Note: the PDK is modified. The flow below ran on ASAP7 with modified .lib files, in which the cells' delays, pin capacitances and power were randomly rescaled. The results are therefore not those of the original ASAP7. The other PDK files (.lef, .gds, wire RC) are unchanged.

File: src/rtl/mdu_sequencer.sv
// Multiply/divide iteration sequencer: LOAD, PAR x ITER, optional FIX, DONE.
// Optional macro MDU_ZERO_BYPASS_EN: divide-by-zero skips ITER/FIX.
module mdu_sequencer #(
   parameter  int PAR          = 32,
   parameter  int OPCODE_WIDTH = 3,
   localparam int CNT_W        = $clog2(PAR + 1)
) (
   input  logic                    clk,
   input  logic                    rst_n,
   input  logic                    validIn,
   output logic                    readyOut,
   input  logic [OPCODE_WIDTH-1:0] opCode,
   input  logic                    flush,
   input  logic                    divisorZero,
   output logic                    loadOperands,
   output logic                    iterEn,
   output logic                    fixEn,
   output logic [CNT_W-1:0]        iterCount,
   output logic                    selHigh,
   output logic                    zeroBypass,
   output logic                    busy,
   output logic                    validOut,
   input  logic                    readyIn
);

   typedef enum logic [2:0] {
      S_IDLE,
      S_LOAD,
      S_ITER,
      S_FIX,
      S_DONE
   } state_t;

   localparam logic [CNT_W-1:0] LAST = CNT_W'(PAR - 1);

   state_t                  r_state;
   state_t                  w_next;
   logic [OPCODE_WIDTH-1:0] r_op;
   logic [CNT_W-1:0]        r_cnt;
   logic                    r_zb;
   logic                    w_bypass;
   logic                    w_accept;
   logic                    w_sel;

   assign w_accept = validIn && (r_state == S_IDLE);

`ifdef MDU_ZERO_BYPASS_EN
   assign w_bypass = r_op[2] && divisorZero;
`else
   logic w_unused_dz;
   assign w_unused_dz = divisorZero;
   assign w_bypass    = 1'b0;
`endif

   // upper word for MULH*, remainder for REM*
   assign w_sel = r_op[2] ? r_op[1] : (r_op[1:0] != 2'b00);

   // state, opcode, iteration counter and bypass flag registers
   always_ff @(posedge clk or negedge rst_n) begin
      if (!rst_n) begin
         r_state <= S_IDLE;
         r_op    <= '0;
         r_cnt   <= '0;
         r_zb    <= 1'b0;
      end else begin
         r_state <= w_next;
         if (w_accept)
            r_op <= opCode;
         if (flush || r_state != S_ITER)
            r_cnt <= '0;
         else
            r_cnt <= r_cnt + CNT_W'(1);
         if (r_state == S_LOAD)
            r_zb <= w_bypass;
         else if (r_state != S_DONE)
            r_zb <= 1'b0;
      end
   end

   // next-state logic; flush aborts everything except the idle accept
   always_comb begin
      w_next = r_state;
      unique case (r_state)
         S_IDLE: if (validIn) w_next = S_LOAD;
         S_LOAD: w_next = w_bypass ? S_DONE : S_ITER;
         S_ITER: if (r_cnt == LAST)
                    w_next = r_op[2] ? S_FIX : S_DONE;
         S_FIX:  w_next = S_DONE;
         S_DONE: if (readyIn) w_next = S_IDLE;
         default: w_next = S_IDLE;
      endcase
      if (flush && r_state != S_IDLE)
         w_next = S_IDLE;
   end

   // Moore outputs decoded from the current state
   always_comb begin
      readyOut     = 1'b0;
      loadOperands = 1'b0;
      iterEn       = 1'b0;
      fixEn        = 1'b0;
      iterCount    = '0;
      validOut     = 1'b0;
      zeroBypass   = 1'b0;
      busy         = (r_state != S_IDLE);
      selHigh      = (r_state != S_IDLE) && w_sel;
      unique case (r_state)
         S_IDLE: readyOut = 1'b1;
         S_LOAD: loadOperands = 1'b1;
         S_ITER: begin
            iterEn    = 1'b1;
            iterCount = r_cnt;
         end
         S_FIX:  fixEn = 1'b1;
         S_DONE: begin
            validOut   = 1'b1;
            zeroBypass = r_zb;
         end
         default: ;
      endcase
   end

endmodule

File: config.mk
export PLATFORM = asap7
export DESIGN_NAME = mdu_sequencer
export DESIGN_NICKNAME = d
export VERILOG_FILES = /design/src/rtl/mdu_sequencer.sv
export SDC_FILE = /design/constraint.sdc
export NUM_CORES = 1
export LEC_CHECK = 0
export BUFFER_PORTS_ARGS = -buffer_cell BUFx2_ASAP7_75t_R
export CAP_MARGIN = 20
export CORE_MARGIN = 2
export CORE_UTILIZATION = 50
export CORNER = TC
export CTS_BUF_LIST = BUFx8_ASAP7_75t_R
export DETAILED_ROUTE_END_ITERATION = 12
export GPL_TIMING_DRIVEN = 0
export PLACE_DENSITY_LB_ADDON = 0.25
export SLEW_MARGIN = 20
export SYNTH_ARGS = -nofsm -noshare
export SYNTH_HDL_FRONTEND = slang
export SYNTH_SLANG_ARGS = --single-unit
export TC_NLDM_LIB_FILES = /design/modified/asap7sc7p5t_AO_RVT_TT_nldm_211120.lib /design/modified/asap7sc7p5t_INVBUF_RVT_TT_nldm_220122.lib /design/modified/asap7sc7p5t_OA_RVT_TT_nldm_211120.lib /design/modified/asap7sc7p5t_SIMPLE_RVT_TT_nldm_211120.lib /design/modified/asap7sc7p5t_SEQ_RVT_TT_nldm_220123.lib
File: constraint.sdc
# times in ps, capacitances in fF
create_clock -name clk -period 347 [get_ports clk]
set_clock_uncertainty 15 [all_clocks]
set_input_delay 34.7 -clock clk [delete_from_list [all_inputs] [get_ports clk]]
set_output_delay 34.7 -clock clk [all_outputs]
set_load 2 [all_outputs]
File: asap7_excerpts/config.mk
# Excerpt of asap7/config.mk
# The design's config.mk overrides what is set with ?=.
export DONT_USE_CELLS          = *x1p*_ASAP7* *xp*_ASAP7*
export DONT_USE_CELLS          += SDF* ICG*
export MIN_ROUTING_LAYER       ?= M2
export MIN_CLK_ROUTING_LAYER   ?= M4
export MAX_ROUTING_LAYER       ?= M7
File: asap7_excerpts/tech.lef
# Excerpt of asap7/lef/asap7_tech_1x_201209.lef
LAYER M2
  TYPE ROUTING ;
  DIRECTION HORIZONTAL ;
  WIDTH 0.018 ;
  PITCH 0.045 0.036 ;
END M2
LAYER M3
  TYPE ROUTING ;
  DIRECTION VERTICAL ;
  PITCH 0.036 ;
  WIDTH 0.018 ;
END M3
LAYER M4
  TYPE ROUTING ;
  DIRECTION HORIZONTAL ;
  PITCH 0.048 ;
  WIDTH 0.024 ;
END M4
LAYER M5
  TYPE ROUTING ;
  DIRECTION VERTICAL ;
  PITCH 0.048 ;
  WIDTH 0.024 ;
END M5
LAYER M6
  TYPE ROUTING ;
  DIRECTION HORIZONTAL ;
  PITCH 0.064 ;
  WIDTH 0.032 ;
END M6
LAYER M7
  TYPE ROUTING ;
  DIRECTION VERTICAL ;
  PITCH 0.064 ;
  WIDTH 0.032 ;
  TYPE ROUTING ;
  DIRECTION VERTICAL ;
END M7
# Excerpt of asap7/lef/asap7sc7p5t_28_R_1x_220121a.lef
SITE asap7sc7p5t
  CLASS CORE ;
  SIZE 0.054 BY 0.270 ;
END asap7sc7p5t
File: asap7_excerpts/setRC.tcl
# Excerpt of asap7/setRC.tcl
# Resistance in kohm and capacitance in fF, per um of wire. Final timing uses extracted values instead.
set_layer_rc -layer M2 -resistance 4.62311E-02 -capacitance 1.84542E-01
set_layer_rc -layer M3 -resistance 3.63251E-02 -capacitance 1.53955E-01
set_layer_rc -layer M4 -resistance 2.03083E-02 -capacitance 1.89434E-01
set_layer_rc -layer M5 -resistance 1.93005E-02 -capacitance 1.71593E-01
set_layer_rc -layer M6 -resistance 1.18619E-02 -capacitance 1.76146E-01
set_layer_rc -layer M7 -resistance 1.25311E-02 -capacitance 1.47030E-01
set_wire_rc -signal -resistance 3.23151E-02 -capacitance 1.73323E-01
set_wire_rc -clock -resistance 5.13971E-02 -capacitance 1.44549E-01
File: asap7_excerpts/modified/cells.lib
/* modified .lib: these are not the original PDK's values */
/* An excerpt, not the whole library; the values are the modified ones that the flow read. It holds,
   for a selection of cell families, the type with the most instances after synthesis of the first
   run. It also covers part of the worst setup path after synthesis of the first run. Delay tables
   are given for some arcs of that path, cut to the rows and columns near its slews and loads.
   Further tables are examples, with their first few index points only. Units and nominal
   conditions, the same in each file, are given once. Everything else is left out. */
/* /design/modified/asap7sc7p5t_AO_RVT_TT_nldm_211120.lib (modified) */
library (asap7sc7p5t_AO_RVT_TT_nldm_211120) {
  delay_model : table_lookup;
  capacitive_load_unit (1,ff);
  leakage_power_unit : "1pW";
  time_unit : "1ps";
  voltage_unit : "1V";
  input_threshold_pct_fall : 50;
  input_threshold_pct_rise : 50;
  nom_voltage : 0.7;
  output_threshold_pct_fall : 50;
  output_threshold_pct_rise : 50;
  slew_lower_threshold_pct_fall : 10;
  slew_lower_threshold_pct_rise : 10;
  slew_upper_threshold_pct_fall : 90;
  slew_upper_threshold_pct_rise : 90;
  lu_table_template (delay_template_7x7_x1) {
    variable_1 : input_net_transition;
    variable_2 : total_output_net_capacitance;
  }
  cell (AO21x1_ASAP7_75t_R) {
    area : 0.08748;
    leakage_power () {
      value : 89.7864;
    }
    pin (Y) {
      direction : output;
      function : "(A1 * A2) + (B)";
      timing () {
        related_pin : "A1";
        timing_sense : positive_unate;
        timing_type : combinational;
        cell_rise (delay_template_7x7_x1) {
          index_1 ("5, 10");
          index_2 ("0.72, 1.44");
          values ( \
            "13.4628, 16.1052", \
            "14.3574, 16.9985" \
          );
        }
      }
    }
    pin (A1) {
      direction : input;
      capacitance : 0.389217;
    }
    pin (A2) {
      direction : input;
      capacitance : 0.399014;
    }
    pin (B) {
      direction : input;
      capacitance : 0.399516;
    }
  }
}
/* /design/modified/asap7sc7p5t_INVBUF_RVT_TT_nldm_220122.lib (modified) */
library (asap7sc7p5t_INVBUF_RVT_TT_nldm_211120) {
  lu_table_template (delay_template_7x7_x1) {
    variable_1 : input_net_transition;
    variable_2 : total_output_net_capacitance;
  }
  cell (BUFx2_ASAP7_75t_R) {
    area : 0.0729;
    leakage_power () {
      value : 139.155;
    }
    pin (Y) {
      direction : output;
      function : "A";
    }
    pin (A) {
      direction : input;
      capacitance : 0.464823;
    }
  }
  cell (BUFx3_ASAP7_75t_R) {
    area : 0.08748;
    pin (Y) {
      direction : output;
      function : "A";
      timing () {
        related_pin : "A";
        timing_sense : positive_unate;
        timing_type : combinational;
        cell_rise (delay_template_7x7_x1) {
          index_1 ("10, 20, 40");
          index_2 ("1.44, 2.88, 5.76");
          values ( \
            "12.831, 14.6273, 17.7914", \
            "15.2995, 17.078, 20.2207", \
            "19.2203, 21.0517, 24.2471" \
          );
        }
      }
    }
    pin (A) {
      direction : input;
      capacitance : 0.547743;
    }
  }
  cell (INVx1_ASAP7_75t_R) {
    area : 0.04374;
    leakage_power () {
      value : 46.0429;
    }
    pin (Y) {
      direction : output;
      function : "!A";
    }
    pin (A) {
      direction : input;
      capacitance : 0.452547;
    }
  }
  cell (INVx2_ASAP7_75t_R) {
    area : 0.05832;
    pin (Y) {
      direction : output;
      function : "!A";
      timing () {
        related_pin : "A";
        timing_sense : negative_unate;
        timing_type : combinational;
        cell_fall (delay_template_7x7_x1) {
          index_1 ("40, 80");
          index_2 ("1.44, 2.88");
          values ( \
            "14.6158, 20.0387", \
            "19.0697, 26.5711" \
          );
        }
      }
    }
    pin (A) {
      direction : input;
      capacitance : 0.870751;
    }
  }
}
/* /design/modified/asap7sc7p5t_OA_RVT_TT_nldm_211120.lib (modified) */
library (asap7sc7p5t_OA_RVT_TT_nldm_211120) {
  lu_table_template (delay_template_7x7_x1) {
    variable_1 : input_net_transition;
    variable_2 : total_output_net_capacitance;
  }
  cell (OA211x2_ASAP7_75t_R) {
    area : 0.11664;
    pin (Y) {
      direction : output;
      function : "(A1 * B * C) + (A2 * B * C)";
      timing () {
        related_pin : "A2";
        timing_sense : positive_unate;
        timing_type : combinational;
        cell_rise (delay_template_7x7_x1) {
          index_1 ("10, 20");
          index_2 ("1.44, 2.88");
          values ( \
            "28.2908, 32.6355", \
            "31.4901, 35.8675" \
          );
        }
      }
    }
    pin (A1) {
      direction : input;
      capacitance : 0.444164;
    }
    pin (A2) {
      direction : input;
      capacitance : 0.470386;
    }
    pin (B) {
      direction : input;
      capacitance : 0.358369;
    }
    pin (C) {
      direction : input;
      capacitance : 0.368053;
    }
  }
  cell (OA21x2_ASAP7_75t_R) {
    area : 0.10206;
    leakage_power () {
      value : 252.507;
    }
    pin (Y) {
      direction : output;
      function : "(A1 * B) + (A2 * B)";
    }
    pin (A1) {
      direction : input;
      capacitance : 0.504762;
    }
    pin (A2) {
      direction : input;
      capacitance : 0.532251;
    }
    pin (B) {
      direction : input;
      capacitance : 0.521115;
    }
  }
}
/* /design/modified/asap7sc7p5t_SIMPLE_RVT_TT_nldm_211120.lib (modified) */
library (asap7sc7p5t_SIMPLE_RVT_TT_nldm_211120) {
  lu_table_template (delay_template_7x7_x1) {
    variable_1 : input_net_transition;
    variable_2 : total_output_net_capacitance;
  }
  power_lut_template (power_template_7x7_x1) {
    variable_1 : input_transition_time;
    variable_2 : total_output_net_capacitance;
  }
  cell (AND3x1_ASAP7_75t_R) {
    area : 0.08748;
    leakage_power () {
      value : 142.072;
    }
    pin (Y) {
      direction : output;
      function : "(A * B * C)";
      timing () {
        related_pin : "C";
        timing_sense : positive_unate;
        timing_type : combinational;
        cell_rise (delay_template_7x7_x1) {
          index_1 ("5, 10, 20");
          index_2 ("0.72, 1.44, 2.88");
          values ( \
            "25.6318, 29.7553, 36.8715", \
            "26.7128, 30.8294, 37.9366", \
            "28.6394, 32.7451, 39.8352" \
          );
        }
      }
      internal_power () {
        related_pin : "C";
        rise_power (power_template_7x7_x1) {
          index_1 ("5, 10");
          index_2 ("0.72, 1.44, 2.88");
          values ( \
            "0.0932653, 0.0973337, 0.101706", \
            "0.0901984, 0.0940803, 0.0984793" \
          );
        }
      }
    }
    pin (A) {
      direction : input;
      capacitance : 0.483599;
    }
    pin (B) {
      direction : input;
      capacitance : 0.453472;
    }
    pin (C) {
      direction : input;
      capacitance : 0.452878;
    }
  }
  cell (NAND2x1_ASAP7_75t_R) {
    area : 0.08748;
    leakage_power () {
      value : 98.5343;
    }
    pin (Y) {
      direction : output;
      function : "(!A) + (!B)";
      timing () {
        related_pin : "A";
        timing_sense : negative_unate;
        timing_type : combinational;
        cell_rise (delay_template_7x7_x1) {
          index_1 ("5, 10, 20");
          index_2 ("0.72, 1.44");
          values ( \
            "13.8015, 17.7439", \
            "16.083, 20.1548", \
            "20.9484, 24.9435" \
          );
        }
      }
    }
    pin (A) {
      direction : input;
      capacitance : 0.970379;
    }
    pin (B) {
      direction : input;
      capacitance : 0.970524;
    }
  }
  cell (NOR2x1_ASAP7_75t_R) {
    area : 0.08748;
    leakage_power () {
      value : 83.7041;
    }
    pin (Y) {
      direction : output;
      function : "(!A * !B)";
      timing () {
        related_pin : "A";
        timing_sense : negative_unate;
        timing_type : combinational;
        cell_rise (delay_template_7x7_x1) {
          index_1 ("5, 10");
          index_2 ("0.72, 1.44");
          values ( \
            "12.5348, 16.324", \
            "14.5655, 18.3847" \
          );
        }
      }
      internal_power () {
        related_pin : "B";
        rise_power (power_template_7x7_x1) {
          index_1 ("5, 10, 20");
          index_2 ("0.72, 1.44, 2.88");
          values ( \
            "0.193869, 0.197668, 0.200399", \
            "0.187722, 0.193569, 0.195191", \
            "0.183502, 0.186617, 0.190079" \
          );
        }
      }
    }
    pin (A) {
      direction : input;
      capacitance : 0.781061;
    }
    pin (B) {
      direction : input;
      capacitance : 0.7934;
    }
  }
  cell (OR3x1_ASAP7_75t_R) {
    area : 0.08748;
    leakage_power () {
      value : 146.204;
    }
    pin (Y) {
      direction : output;
      function : "(A) + (B) + (C)";
      timing () {
        related_pin : "B";
        timing_sense : positive_unate;
        timing_type : combinational;
        cell_fall (delay_template_7x7_x1) {
          index_1 ("10, 20");
          index_2 ("0.72, 1.44");
          values ( \
            "23.1422, 26.0465", \
            "25.0825, 27.9881" \
          );
        }
      }
    }
    pin (A) {
      direction : input;
      capacitance : 0.384481;
    }
    pin (B) {
      direction : input;
      capacitance : 0.35949;
    }
    pin (C) {
      direction : input;
      capacitance : 0.359676;
    }
  }
  cell (TIEHIx1_ASAP7_75t_R) {
    area : 0.04374;
    leakage_power () {
      value : 1.20126;
    }
    pin (H) {
      direction : output;
      function : "1";
    }
  }
  cell (XOR2x2_ASAP7_75t_R) {
    area : 0.16038;
    leakage_power () {
      value : 181.864;
    }
    pin (Y) {
      direction : output;
      function : "(A * !B) + (!A * B)";
      timing () {
        related_pin : "A";
        timing_sense : positive_unate;
        timing_type : combinational;
        when : "!B";
        cell_rise (delay_template_7x7_x1) {
          index_1 ("5, 10");
          index_2 ("1.44, 2.88");
          values ( \
            "22.8453, 26.7198", \
            "24.0417, 27.9135" \
          );
        }
      }
    }
    pin (A) {
      direction : input;
      capacitance : 0.681419;
    }
    pin (B) {
      direction : input;
      capacitance : 0.719303;
    }
  }
}
/* /design/modified/asap7sc7p5t_SEQ_RVT_TT_nldm_220123.lib (modified) */
library (asap7sc7p5t_SEQ_RVT_TT_nldm_220123) {
  lu_table_template (delay_template_7x7) {
    variable_1 : input_net_transition;
    variable_2 : total_output_net_capacitance;
  }
  power_lut_template (passive_power_template_7x1) {
    variable_1 : input_transition_time;
  }
  cell (DFFASRHQNx1_ASAP7_75t_R) {
    area : 0.37908;
    leakage_power () {
      value : 300.097;
    }
    pin (QN) {
      direction : output;
      function : "IQN";
      timing () {
        related_pin : "CLK";
        timing_sense : non_unate;
        timing_type : rising_edge;
        cell_rise (delay_template_7x7) {
          index_1 ("5, 10");
          index_2 ("1.44, 2.88, 5.76");
          values ( \
            "70.5907, 81.252, 98.8859", \
            "72.7445, 83.413, 101.048" \
          );
        }
      }
    }
    pin (CLK) {
      direction : input;
      capacitance : 0.430496;
      internal_power () {
        when : "(!D * !RESETN * !SETN * !QN)";
        rise_power (passive_power_template_7x1) {
          index_1 ("5, 10");
          values ( \
            "0.368479, 0.364469" \
          );
        }
      }
    }
    pin (D) {
      direction : input;
      capacitance : 0.522361;
    }
    pin (RESETN) {
      direction : input;
      capacitance : 0.688005;
    }
    pin (SETN) {
      direction : input;
      capacitance : 1.00389;
    }
    ff (IQN,IQNN) {
      clear : "!SETN";
      clocked_on : "CLK";
      next_state : "!D";
      preset : "!RESETN";
    }
  }
}
# results with the modified .lib
-- The excerpt's cells in the synthesized netlist of the first run
- instances and area (cell type ; number ; area of all instances (sq um)):
    DFFASRHQNx1 ; 12 ; 4.549
    AND3x1 ; 10 ; 0.875
    NOR2x1 ; 9 ; 0.787
    INVx1 ; 7 ; 0.306
    OR3x1 ; 5 ; 0.437
    BUFx2 ; 5 ; 0.364
    AO21x1 ; 4 ; 0.350
    NAND2x1 ; 4 ; 0.350
    OA21x2 ; 3 ; 0.306
    XOR2x2 ; 2 ; 0.321
    OA211x2 ; 1 ; 0.117
    BUFx3 ; 1 ; 0.087
    INVx2 ; 1 ; 0.058
    TIEHIx1 ; 1 ; 0.044
    other types (11) ; 14 ; 1.720
    all cells ; 79 ; 10.673

-- Worst setup path after synthesis of the first run, arc by arc
Ideal clock, no wire load.
- path kind: reg-to-reg
- launch clock arrival: 0.0 ps
- arc by arc (cell type ; arc ; transitions ; input transition (ps) ; fanout ; load (fF) ; arc delay (ps) ; arrival at the output (ps)):
    DFFASRHQNx1 ; CLK -> QN ; rise -> rise ; 0.0 ; 7 ; 3.76 ; 84.5 ; 84.5
    INVx2 ; A -> Y ; rise -> fall ; 58.3 ; 3 ; 1.34 ; 16.2 ; 100.7
    OR3x1 ; B -> Y ; fall -> fall ; 18.6 ; 1 ; 1.05 ; 26.1 ; 126.9
    BUFx6f ; A -> Y ; fall -> fall ; 12.3 ; 6 ; 7.32 ; 16.3 ; 143.2
    INVx8 ; A -> Y ; fall -> rise ; 9.8 ; 10 ; 6.56 ; 10.4 ; 153.6
    AND3x1 ; C -> Y ; rise -> rise ; 12.1 ; 1 ; 0.47 ; 25.7 ; 179.3
    OA211x2 ; A2 -> Y ; rise -> rise ; 12.3 ; 1 ; 0.55 ; 26.3 ; 205.6
    BUFx3 ; A -> Y ; rise -> rise ; 11.0 ; 1 ; 0.52 ; 11.9 ; 217.6
- data arrival time: 217.6 ps
- required time: 309.3 ps
- setup slack: 91.8 ps

# results with the modified .lib
==> results.py, run 1 <==
metrics = {
    "clock_tree": {
        "cts_tree": "done",
        "insertion_delay_ps": 31,
        "cts_setup_buffers": 0,
        "clk_pin_slew_worst_paths_ps": 8,
        "cts_hold_buf": 3,
        "cts.sinks": 12,
        "h-tree-depth": 1,
        "ctsResizeCount": 0,
        "clock_path_buffers": 2,
        "cts_made_buffers": 3,
        "clock-root-buffer": "BUFx8",
    },
    "drt": {
        "drtIter0Drc": 20,
        "post_drt_wl_per_cell_um": 1.480,
        "wl_um": 219,
        "m4RoutedLength_um": 19,
        "first_pass_iters": 2,
        "ant_nets": 0,
        "wl_m2_um": 73,
        "vias": 802,
        "drc": 0,
        "wl_m3_um": 107,
        "routed_via_density": 5.419,
    },
    "global_routing": {
        "grt_remaining_overflow": 0,
        "grt_start_max_net_pins": 13,
        "first_global_vias": 817,
        "grt_pass1_wl_um": 361,
        "grt_usage_pct": 3.734,
    },
    "sta": {
        "tightest_slew_ps": 67.66,
        "period_share_pct": 82.15,
        "setup_violations": 0,
        "setup_tns_ps": 0,
        "fin_crit_ps": 285.1,
        "hold_violations": 0,
        "rsz0062_at_grt": "false",
        "slew-limit-headroom_pct": 78.86,
        "report.final.slew_viol_count": 0,
        "setup_slack_ps": 61.94,
        "clock.fmax_mhz": 3508,
    },
    "critical_path": {
        "worstPathRequired_ps": 297,
        "crit_type": "reg -> out",
        "crit_fanout": 10,
        "end_kind": "output pin",
        "start_kind": "flop",
        "arrival_ps": 235,
    },
    "job": {
        "cap_violations": 0,
    },
    "outcome": {
        "outcome": "finished, final reports clean",
    },
    "power": {
        "leakage_nw": 11.49,
        "powerDensity_nw_per_um2": 16620,
        "irDropWorstVdd_mv": 5.597,
    },
    "place": {
        "portBuffers": 20,
        "dpl.cell_count": 142,
        "routabilityCongestion": 0.5088,
        "dpl-instance-area_sq_um": 13.54,
        "dpl_worst_slack_ps": 81.51,
        "hpwl_um": 170.8,
    },
    "die": {
        "start_util_pct": 54.47,
        "rows": 16,
        "pin_count": 23,
        "die_h_um": 8.620,
        "core_sq_um": 19.60,
        "die_area_sq_um": 74.30,
        "die_w_um": 8.620,
    },
    "cells_and_area": {
        "mostFrequentLayoutCells": "BUFx2 (28), DFFASRHQNx1 (12), TIEHIx1 (12)",
        "regArea_sq_um": 4.549,
        "finalNetCount": 127,
        "syn2layout_area_growth_pct": 33.87,
        "drive_above_1_share_pct": 41.38,
        "antenna_cells": 0,
        "final_cells": 148,
        "fin_area_sq_um": 14.29,
        "n_fill_cell": 113,
        "multi_input_area_sq_um": 4.928,
        "final_common_cell": "BUFx2",
    },
    "worst_hold_path": {
        "hold_class": "in -> async",
    },
    "synth": {
        "syn_area_sq_um": 10.67,
        "ys_ff_latch": 12,
        "netlist_instances": 79,
        "avgSynthCellArea_sq_um": 0.1351,
        "yosysWarnings": 1,
        "ys_types": 25,
        "ys_seq_area_share_pct": 42.62,
    },
}
==> cell families (layout without fill, tap and decap cells) <==
logic type                count (synthesis)  in the layout  share of synthesized area, %
DFF                                      12             12                         42.62
buffers and inverters                    16             42                         10.38
AOI/OAI and AO/OA                        13             13                         14.62
and+or+nand+nor                          34             34                         28.55
other                                     2             13                        0.8197
xor gates and xnor gates                  2              2                         3.005
==> Yosys cell counts <==
library cell	n	share of area, %
AND2x2	3	2.5
AND2x4	1	1.4
AND3x1	10	8.2
AO211x2	1	2.2
AO21x1	4	3.3
AOI22x1	1	1.4
BUFx2	5	3.4
BUFx3	1	0.82
BUFx6f	1	1.4
DFFASRHQNx1	12	43
INVx1	7	2.9
INVx2	1	0.55
INVx8	1	1.4
NAND2x1	4	3.3
NOR2x1	9	7.4
OA211x2	1	1.1
OA21x2	3	2.9
OA222x2	1	1.6
OAI21x1	2	2.2
OR2x2	1	0.82
OR3x1	5	4.1
OR4x1	1	0.96
TIEHIx1	1	0.41
TIELOx1	1	0.41
XOR2x2	2	3.0
==> per-layer routing <==
| metal | vias up | track usage (%) | part of all wire (%) |
|---|---|---|---|
| M1 | 316 | - | - |
| M7 | - | 0 | 0 |
| M2 | 420 | 6.679 | 33 |
| M4 | 17 | 1.662 | 8.7 |
| M6 | 0 | 0 | 0 |
| M3 | 49 | 7.439 | 49 |
| M5 | 0 | 2.552 | 8.7 |
==> state kept, by name, summed over array words and instances (netlist names) <==
signal	count
r_state	3
r_cnt	6
r_op	3
==> path summary, 6_finish.rpt <==
check	start	cells past startpoint	slack [ps]	end
worst max-delay path	r_state[2]	6	62	iterCount[5]
worst min-delay path	rst_n	3	2	r_cnt[3]
worst max register to register	r_state[2]	7	79	r_state[0]
worst min register to register	r_cnt[5]	2	75	r_cnt[5]
max in group asynchronous	rst_n	3	302	r_cnt[1]
min in group clk	flush	3	3	r_state[2]
==> power by group <==
part	internal [mW]	total [mW]	switching, mW
registers	0.0620	0.0709	0.00889
clock network	0.0399	0.0525	0.0126
logic	0.0685	0.114	0.0456
total	0.170	0.237	0.0671
==> stage by stage <==
step / hold slack, ps / total power, mW / utilization, %
final: 2.488 / 0.2375 / 72.92
after global placement: 10.68 / 0.1844 / 69.12
after detailed placement: 10.98 / 0.1854 / 69.12
after CTS: 0.3820 / 0.2389 / 72.92
after floorplan: -6.753 / 0.1592 / -
after global routing: 3.110 / 0.2459 / 72.92
==> critical path, stage by stage, from the launching register on <==
cell	delay (ps)
DFFASRHQNx1	92
INVx2	19
OR3x1	27
BUFx6f	16
INVx8	11
AND2x2	22
BUFx2	15
==> layout make-up <==
class	instances	share of cell area, %
plain buffers	7	4.184
multi-input cells	49	34.49
flip-flops and latches	12	31.84
repair buffers	23	11.73
clock buffers	3	3.673
well taps	32	6.531
inverters	9	3.571
tie cells	13	3.980
Power figures use the tool's default switching activity.
==> inputs of run 2 (changes only) <==
CORE_UTILIZATION = 49   (was 50)
clock period = 250 ps   (was 347 ps; I/O delays follow)
# results with the modified .lib
==> results.py, run 2 (synthesis results as in run 1) <==
metrics = {
    "outcome": {
        "outcome": "finished, final reports clean",
    },
    "power": {
        "internal_power_mw": 0.2648,
        "power_frac_seq_pct": 25.4,
        "powerDensity_nw_per_um2": 22810,
        "leakage_nw": 15.47,
        "combPwrFrac_pct": 54.8,
        "p_sw_mw": 0.1026,
        "pwr-share-clk_pct": 19.8,
        "swShare_pct": 27.92,
        "irDropWorstVdd_mv": 7.871,
        "power_mw": 0.3674,
    },
    "global_routing": {
        "grt_start_max_net_pins": 13,
        "grt_pass1_wl_um": 390,
        "first_global_vias": 814,
        "grt_remaining_overflow": 0,
        "grt_usage_pct": 3.957,
    },
    "place": {
        "portBuffers": 20,
        "hpwl_um": 171.8,
        "routabilityCongestion": 0.4960,
        "dpl-instance-area_sq_um": 13.54,
    },
    "drt": {
        "routed_via_density": 5.390,
        "ant_nets": 0,
        "wl_m2_um": 89,
        "m4RoutedLength_um": 28,
        "drc": 0,
        "drtIter0Drc": 26,
        "wl_um": 250,
        "first_pass_iters": 2,
        "vias": 884,
        "wl_m3_um": 127,
        "post_drt_wl_per_cell_um": 1.524,
    },
    "critical_path": {
        "crit_fanout": 5,
        "start_kind": "flop",
        "crit_type": "reg -> out",
        "worstPathRequired_ps": 210,
        "arrival_ps": 209,
        "worstReg2RegEnd": "r_cnt[5]",
        "end_kind": "output pin",
        "r2r-start": "r_state[2]",
        "r2r_cells": 7,
        "r2r_slack_ps": 5,
    },
    "die": {
        "rows": 16,
        "die_h_um": 8.666,
        "die_area_sq_um": 75.10,
        "start_util_pct": 53.83,
        "die_w_um": 8.666,
        "pin_count": 23,
        "core_sq_um": 19.83,
    },
    "clock_tree": {
        "clk_pin_slew_worst_paths_ps": 8,
        "cts_tree": "done",
        "cts.sinks": 12,
        "clock-root-buffer": "BUFx8",
        "h-tree-depth": 1,
        "clock_path_buffers": 2,
        "insertion_delay_ps": 31,
        "cts_made_buffers": 3,
    },
    "cells_and_area": {
        "regArea_sq_um": 4.549,
        "syn2layout_area_growth_pct": 50.95,
        "fin_area_sq_um": 16.11,
        "regMostFlops": "r_cnt",
        "reg_top3": "r_cnt: 6 flops, r_op: 3 flops, r_state: 3 flops",
        "antenna_cells": 0,
        "n_fill_cell": 92,
        "multi_input_area_sq_um": 5.103,
        "drive_above_1_share_pct": 50.00,
        "finalNetCount": 143,
        "final_common_cell": "BUFx2",
        "mostFrequentLayoutCells": "BUFx2 (24), BUFx3 (17), DFFASRHQNx1 (12), TIEHIx1 (12), AND3x1 (10)",
        "largest_register_ffs": 6,
    },
    "sta": {
        "setup_violations": 0,
        "rsz0062_at_grt": "true",
        "period_share_pct": 99.66,
        "report.final.slew_viol_count": 0,
        "tightest_slew_ps": 58.17,
        "hold_violations": 0,
        "slew-limit-headroom_pct": 81.82,
        "clock.fmax_mhz": 4013,
        "fin_crit_ps": 249.2,
    },
    "job": {
        "cap_violations": 0,
    },
    "worst_hold_path": {
        "hold_class": "in -> async",
    },
}
-- run 2: cell types whose count changed in the layout (fill, tap and decap cells not counted), sizes merged --
cell,delta
BUF,+15
INV,+1
-- run 2: metal layers --
metal / track usage, % / vias to the layer above / part of all wire, %
M1: - / 348 / -
M2: 8.026 / 464 / 36
M3: 8.039 / 56 / 51
M4: 2.076 / 16 / 11
M5: 1.024 / 0 / 2.0
M6: 0 / 0 / 0
M7: 0 / - / 0
-- run 2: worst max-delay path by stage --
| stage | endpoint | start | cells past startpoint |
|---|---|---|---|
| after floorplan | r_state[0] | r_state[2] | 7 |
| after CTS | iterCount[5] | r_state[2] | 6 |
| after detailed placement | r_state[0] | r_state[2] | 7 |
| final | iterCount[4] | r_state[2] | 6 |
| after global placement | r_state[0] | r_state[2] | 7 |
| after global routing | iterCount[5] | r_state[2] | 6 |
-- run 2: worst max-delay path, stage by stage, from the launching register on --
cell and delay, ps:
DFFASRHQNx1 74, INVx2 17, OR3x1 28, BUFx6f 16, BUFx6f 14, NOR2x1 11
BUFx3 16
-- run 2: final cells by class --
cell class | count | area share [%]
inverters | 9 | 3.258
well taps | 32 | 5.792
flip-flops and latches | 12 | 28.24
multi-input cells | 49 | 31.67
repair inverters | 1 | 0.5430
plain buffers | 6 | 3.258
repair buffers | 39 | 20.45
tie cells | 13 | 3.529
clock buffers | 3 | 3.258
-- run 2: power groups by stage --
| stage | registers [mW] | logic (mW) | clock network, mW |
|---|---|---|---|
| after floorplan | 0.0975 | 0.123 | 0 |
| after global placement | 0.0992 | 0.157 | 0 |
| after detailed placement | 0.0996 | 0.158 | 0 |
| after CTS | 0.0931 | 0.180 | 0.0731 |
| after global routing | 0.0944 | 0.210 | 0.0761 |
| final | 0.0933 | 0.201 | 0.0729 |
-- run 2: per-stage QoR --
stage	hold WS [ps]	setup slack, ps	TNS, ps	cells	utilization, %
CTS	1.046	-4.454	-4.454	158	76.32
detailed placement	0.7351	-18.76	-65.29	142	68.31
global route	1.281	-5.562	-22.60	164	81.25
floorplan	-16.45	-5.229	-5.612	90	-
finish	1.719	0.8397	0	164	81.25
global placement	0.9419	-15.79	-45.80	142	68.31
-- run 2: timing repair --
| action | CTS | global route |
|---|---|---|
| setup endpoints to repair | 15 | 4 |
| gates resized for setup | 1 | 12 |
| endpoints found under the hold margin | 13 | 0 |
| gates cloned | 0 | 1 |
| setup buffers | 7 | 6 |
| hold buffers | 6 | 0 |
| pin swaps | 0 | 3 |
==> inputs of run 3 (changes only) <==
PLACE_DENSITY = 0.79   (was not set)
PLACE_DENSITY_LB_ADDON = not set   (was 0.25)
# results with the modified .lib
==> results.py, run 3 (synthesis results as in run 1) <==
metrics = {
    "outcome": {
        "outcome": "finished with violations",
        "violations": "negative setup slack",
    },
    "sta": {
        "clock.fmax_mhz": 3991,
        "tightest_slew_ps": 59.23,
        "setup_slack_ps": -0.5887,
        "rsz0062_at_grt": "true",
        "setup_violations": 1,
        "period_share_pct": 100.2,
        "hold_violations": 0,
        "report.final.slew_viol_count": 0,
        "slew-limit-headroom_pct": 81.49,
        "setup_tns_ps": -0.5887,
        "fin_crit_ps": 250.6,
    },
    "drt": {
        "ant_nets": 0,
        "post_drt_wl_per_cell_um": 1.560,
        "wl_um": 259,
        "drtIter0Drc": 8,
        "first_pass_iters": 3,
        "routed_via_density": 5.428,
        "vias": 901,
        "drc": 0,
    },
    "cells_and_area": {
        "antenna_cells": 0,
        "final_common_cell": "BUFx2",
        "final_cells": 166,
        "largest_register_ffs": 6,
        "regMostFlops": "r_cnt",
        "finalNetCount": 145,
        "syn2layout_area_growth_pct": 51.77,
        "reg_top3": "r_cnt: 6 flops, r_op: 3 flops, r_state: 3 flops",
        "n_fill_cell": 95,
        "final_core_utilization_pct": 81.69,
        "drive_above_1_share_pct": 50.75,
        "mostFrequentLayoutCells": "BUFx2 (25), BUFx3 (21), DFFASRHQNx1 (12), TIEHIx1 (12), AND3x1 (10)",
    },
    "global_routing": {
        "grt_remaining_overflow": 0,
        "grt_pass1_wl_um": 387,
        "grt_usage_pct": 3.977,
        "first_global_vias": 848,
        "grt_start_max_net_pins": 13,
    },
    "power": {
        "powerDensity_nw_per_um2": 22640,
        "irDropWorstVdd_mv": 8.240,
        "leakage_nw": 15.51,
        "power_mw": 0.3667,
    },
    "critical_path": {
        "crit_type": "reg -> out",
        "crit_fanout": 7,
        "end_kind": "output pin",
        "worstPathRequired_ps": 210,
        "r2r-start": "r_state[2]",
        "r2r_cells": 7,
        "start_kind": "flop",
        "r2r_slack_ps": 5,
        "arrival_ps": 211,
        "worstReg2RegEnd": "r_cnt[5]",
    },
    "clock_tree": {
        "clk_pin_slew_worst_paths_ps": 8,
        "h-tree-depth": 1,
        "cts_tree": "done",
        "cts_made_buffers": 3,
        "clock-root-buffer": "BUFx8",
        "cts.sinks": 12,
        "clock_path_buffers": 2,
        "insertion_delay_ps": 31,
    },
    "worst_hold_path": {
        "hold_class": "in -> reg",
        "holdPathStages": 3,
        "holdCritStartpoint": "opCode[0]",
        "min_to": "r_op[0]",
    },
    "place": {
        "dpl.cell_count": 142,
        "portBuffers": 20,
        "routabilityCongestion": 0.4903,
        "hpwl_um": 176.1,
        "dpl_worst_slack_ps": -19.20,
    },
    "die": {
        "die_w_um": 8.666,
        "die_h_um": 8.666,
        "core_sq_um": 19.83,
        "rows": 16,
        "die_area_sq_um": 75.10,
        "start_util_pct": 53.83,
        "pin_count": 23,
    },
    "job": {
        "cap_violations": 0,
    },
}
-- run 3: cell count changes in the layout (fill, tap and decap cells not counted) --
cell,before,now
BUFx3,17,21
NOR2x2,1,2
NOR2x1,8,7
BUFx6f,4,2
BUFx2,24,25
INVx2,2,1
INVx4,1,0
INVx1,6,7
-- run 3: area by class of cell --
| cell class | count | area (sq um) | share of cell area [%] |
|---|---|---|---|
| tap | 32 | 0.9331 | 5.761 |
| buffer | 6 | 0.5249 | 3.240 |
| multi-input combinational | 49 | 5.161 | 31.86 |
| inverter | 9 | 0.5103 | 3.150 |
| clock buffer | 3 | 0.5249 | 3.240 |
| timing repair buffer | 42 | 3.426 | 21.15 |
| tie | 13 | 0.5686 | 3.510 |
| sequential | 12 | 4.549 | 28.08 |
-- run 3: power by group --
part           total, mW  switching, mW  internal (mW)
sequential        0.0932        0.00723         0.0860
clock             0.0728         0.0175         0.0553
combinational      0.201         0.0769          0.124
-- run 3: per-stage QoR --
step	area (sq um)	hold slack (ps)
3_3_place_gp	13.54	0.9959
2_1_floorplan	11.15	-16.45
5_1_grt	16.20	1.247
6_report	16.20	1.599
4_1_cts	15.19	1.299
3_5_place_dp	13.54	1.101
-- run 3: repair_timing --
item,4_1_cts,5_1_grt
endpoints found under the setup margin,15,4
endpoints found under the hold margin,13,0
resized for setup,2,10
pin swaps,1,4
setup buffers,7,9
hold buffers,6,0
-- run 3: routing by layer --
layer  up-vias  routed length, um  part of all wire, %  global-route usage, %
M1         352                  -                    -                      -
M2         471                 81                   31                  6.872
M3          61                137                   53                  8.521
M4          17                 27                   10                  2.235
M5           0                 13                  5.0                  1.670
M6           0                  0                    0                      0
M7           -                  0                    0                      0
-- run 3: worst max-delay path, stage by stage (launching register included) --
cell and delay (ps):
DFFASRHQNx1 76, INVx2 16, OR3x1 27, BUFx6f 16, INVx8 10, AND2x4 20, BUFx6f 12
-- run 3: worst max path at each step --
stage	from	endpoint	slack (ps)	cells after the start
after global routing	r_state[2]	iterCount[5]	-7	6
after CTS	r_state[0]	iterCount[5]	1	6
after detailed placement	r_state[2]	r_state[0]	-19	7
final	r_state[2]	iterCount[5]	-0.6	6
after floorplan	r_state[2]	r_state[0]	-5	7
after global placement	r_state[2]	r_state[0]	-15	7
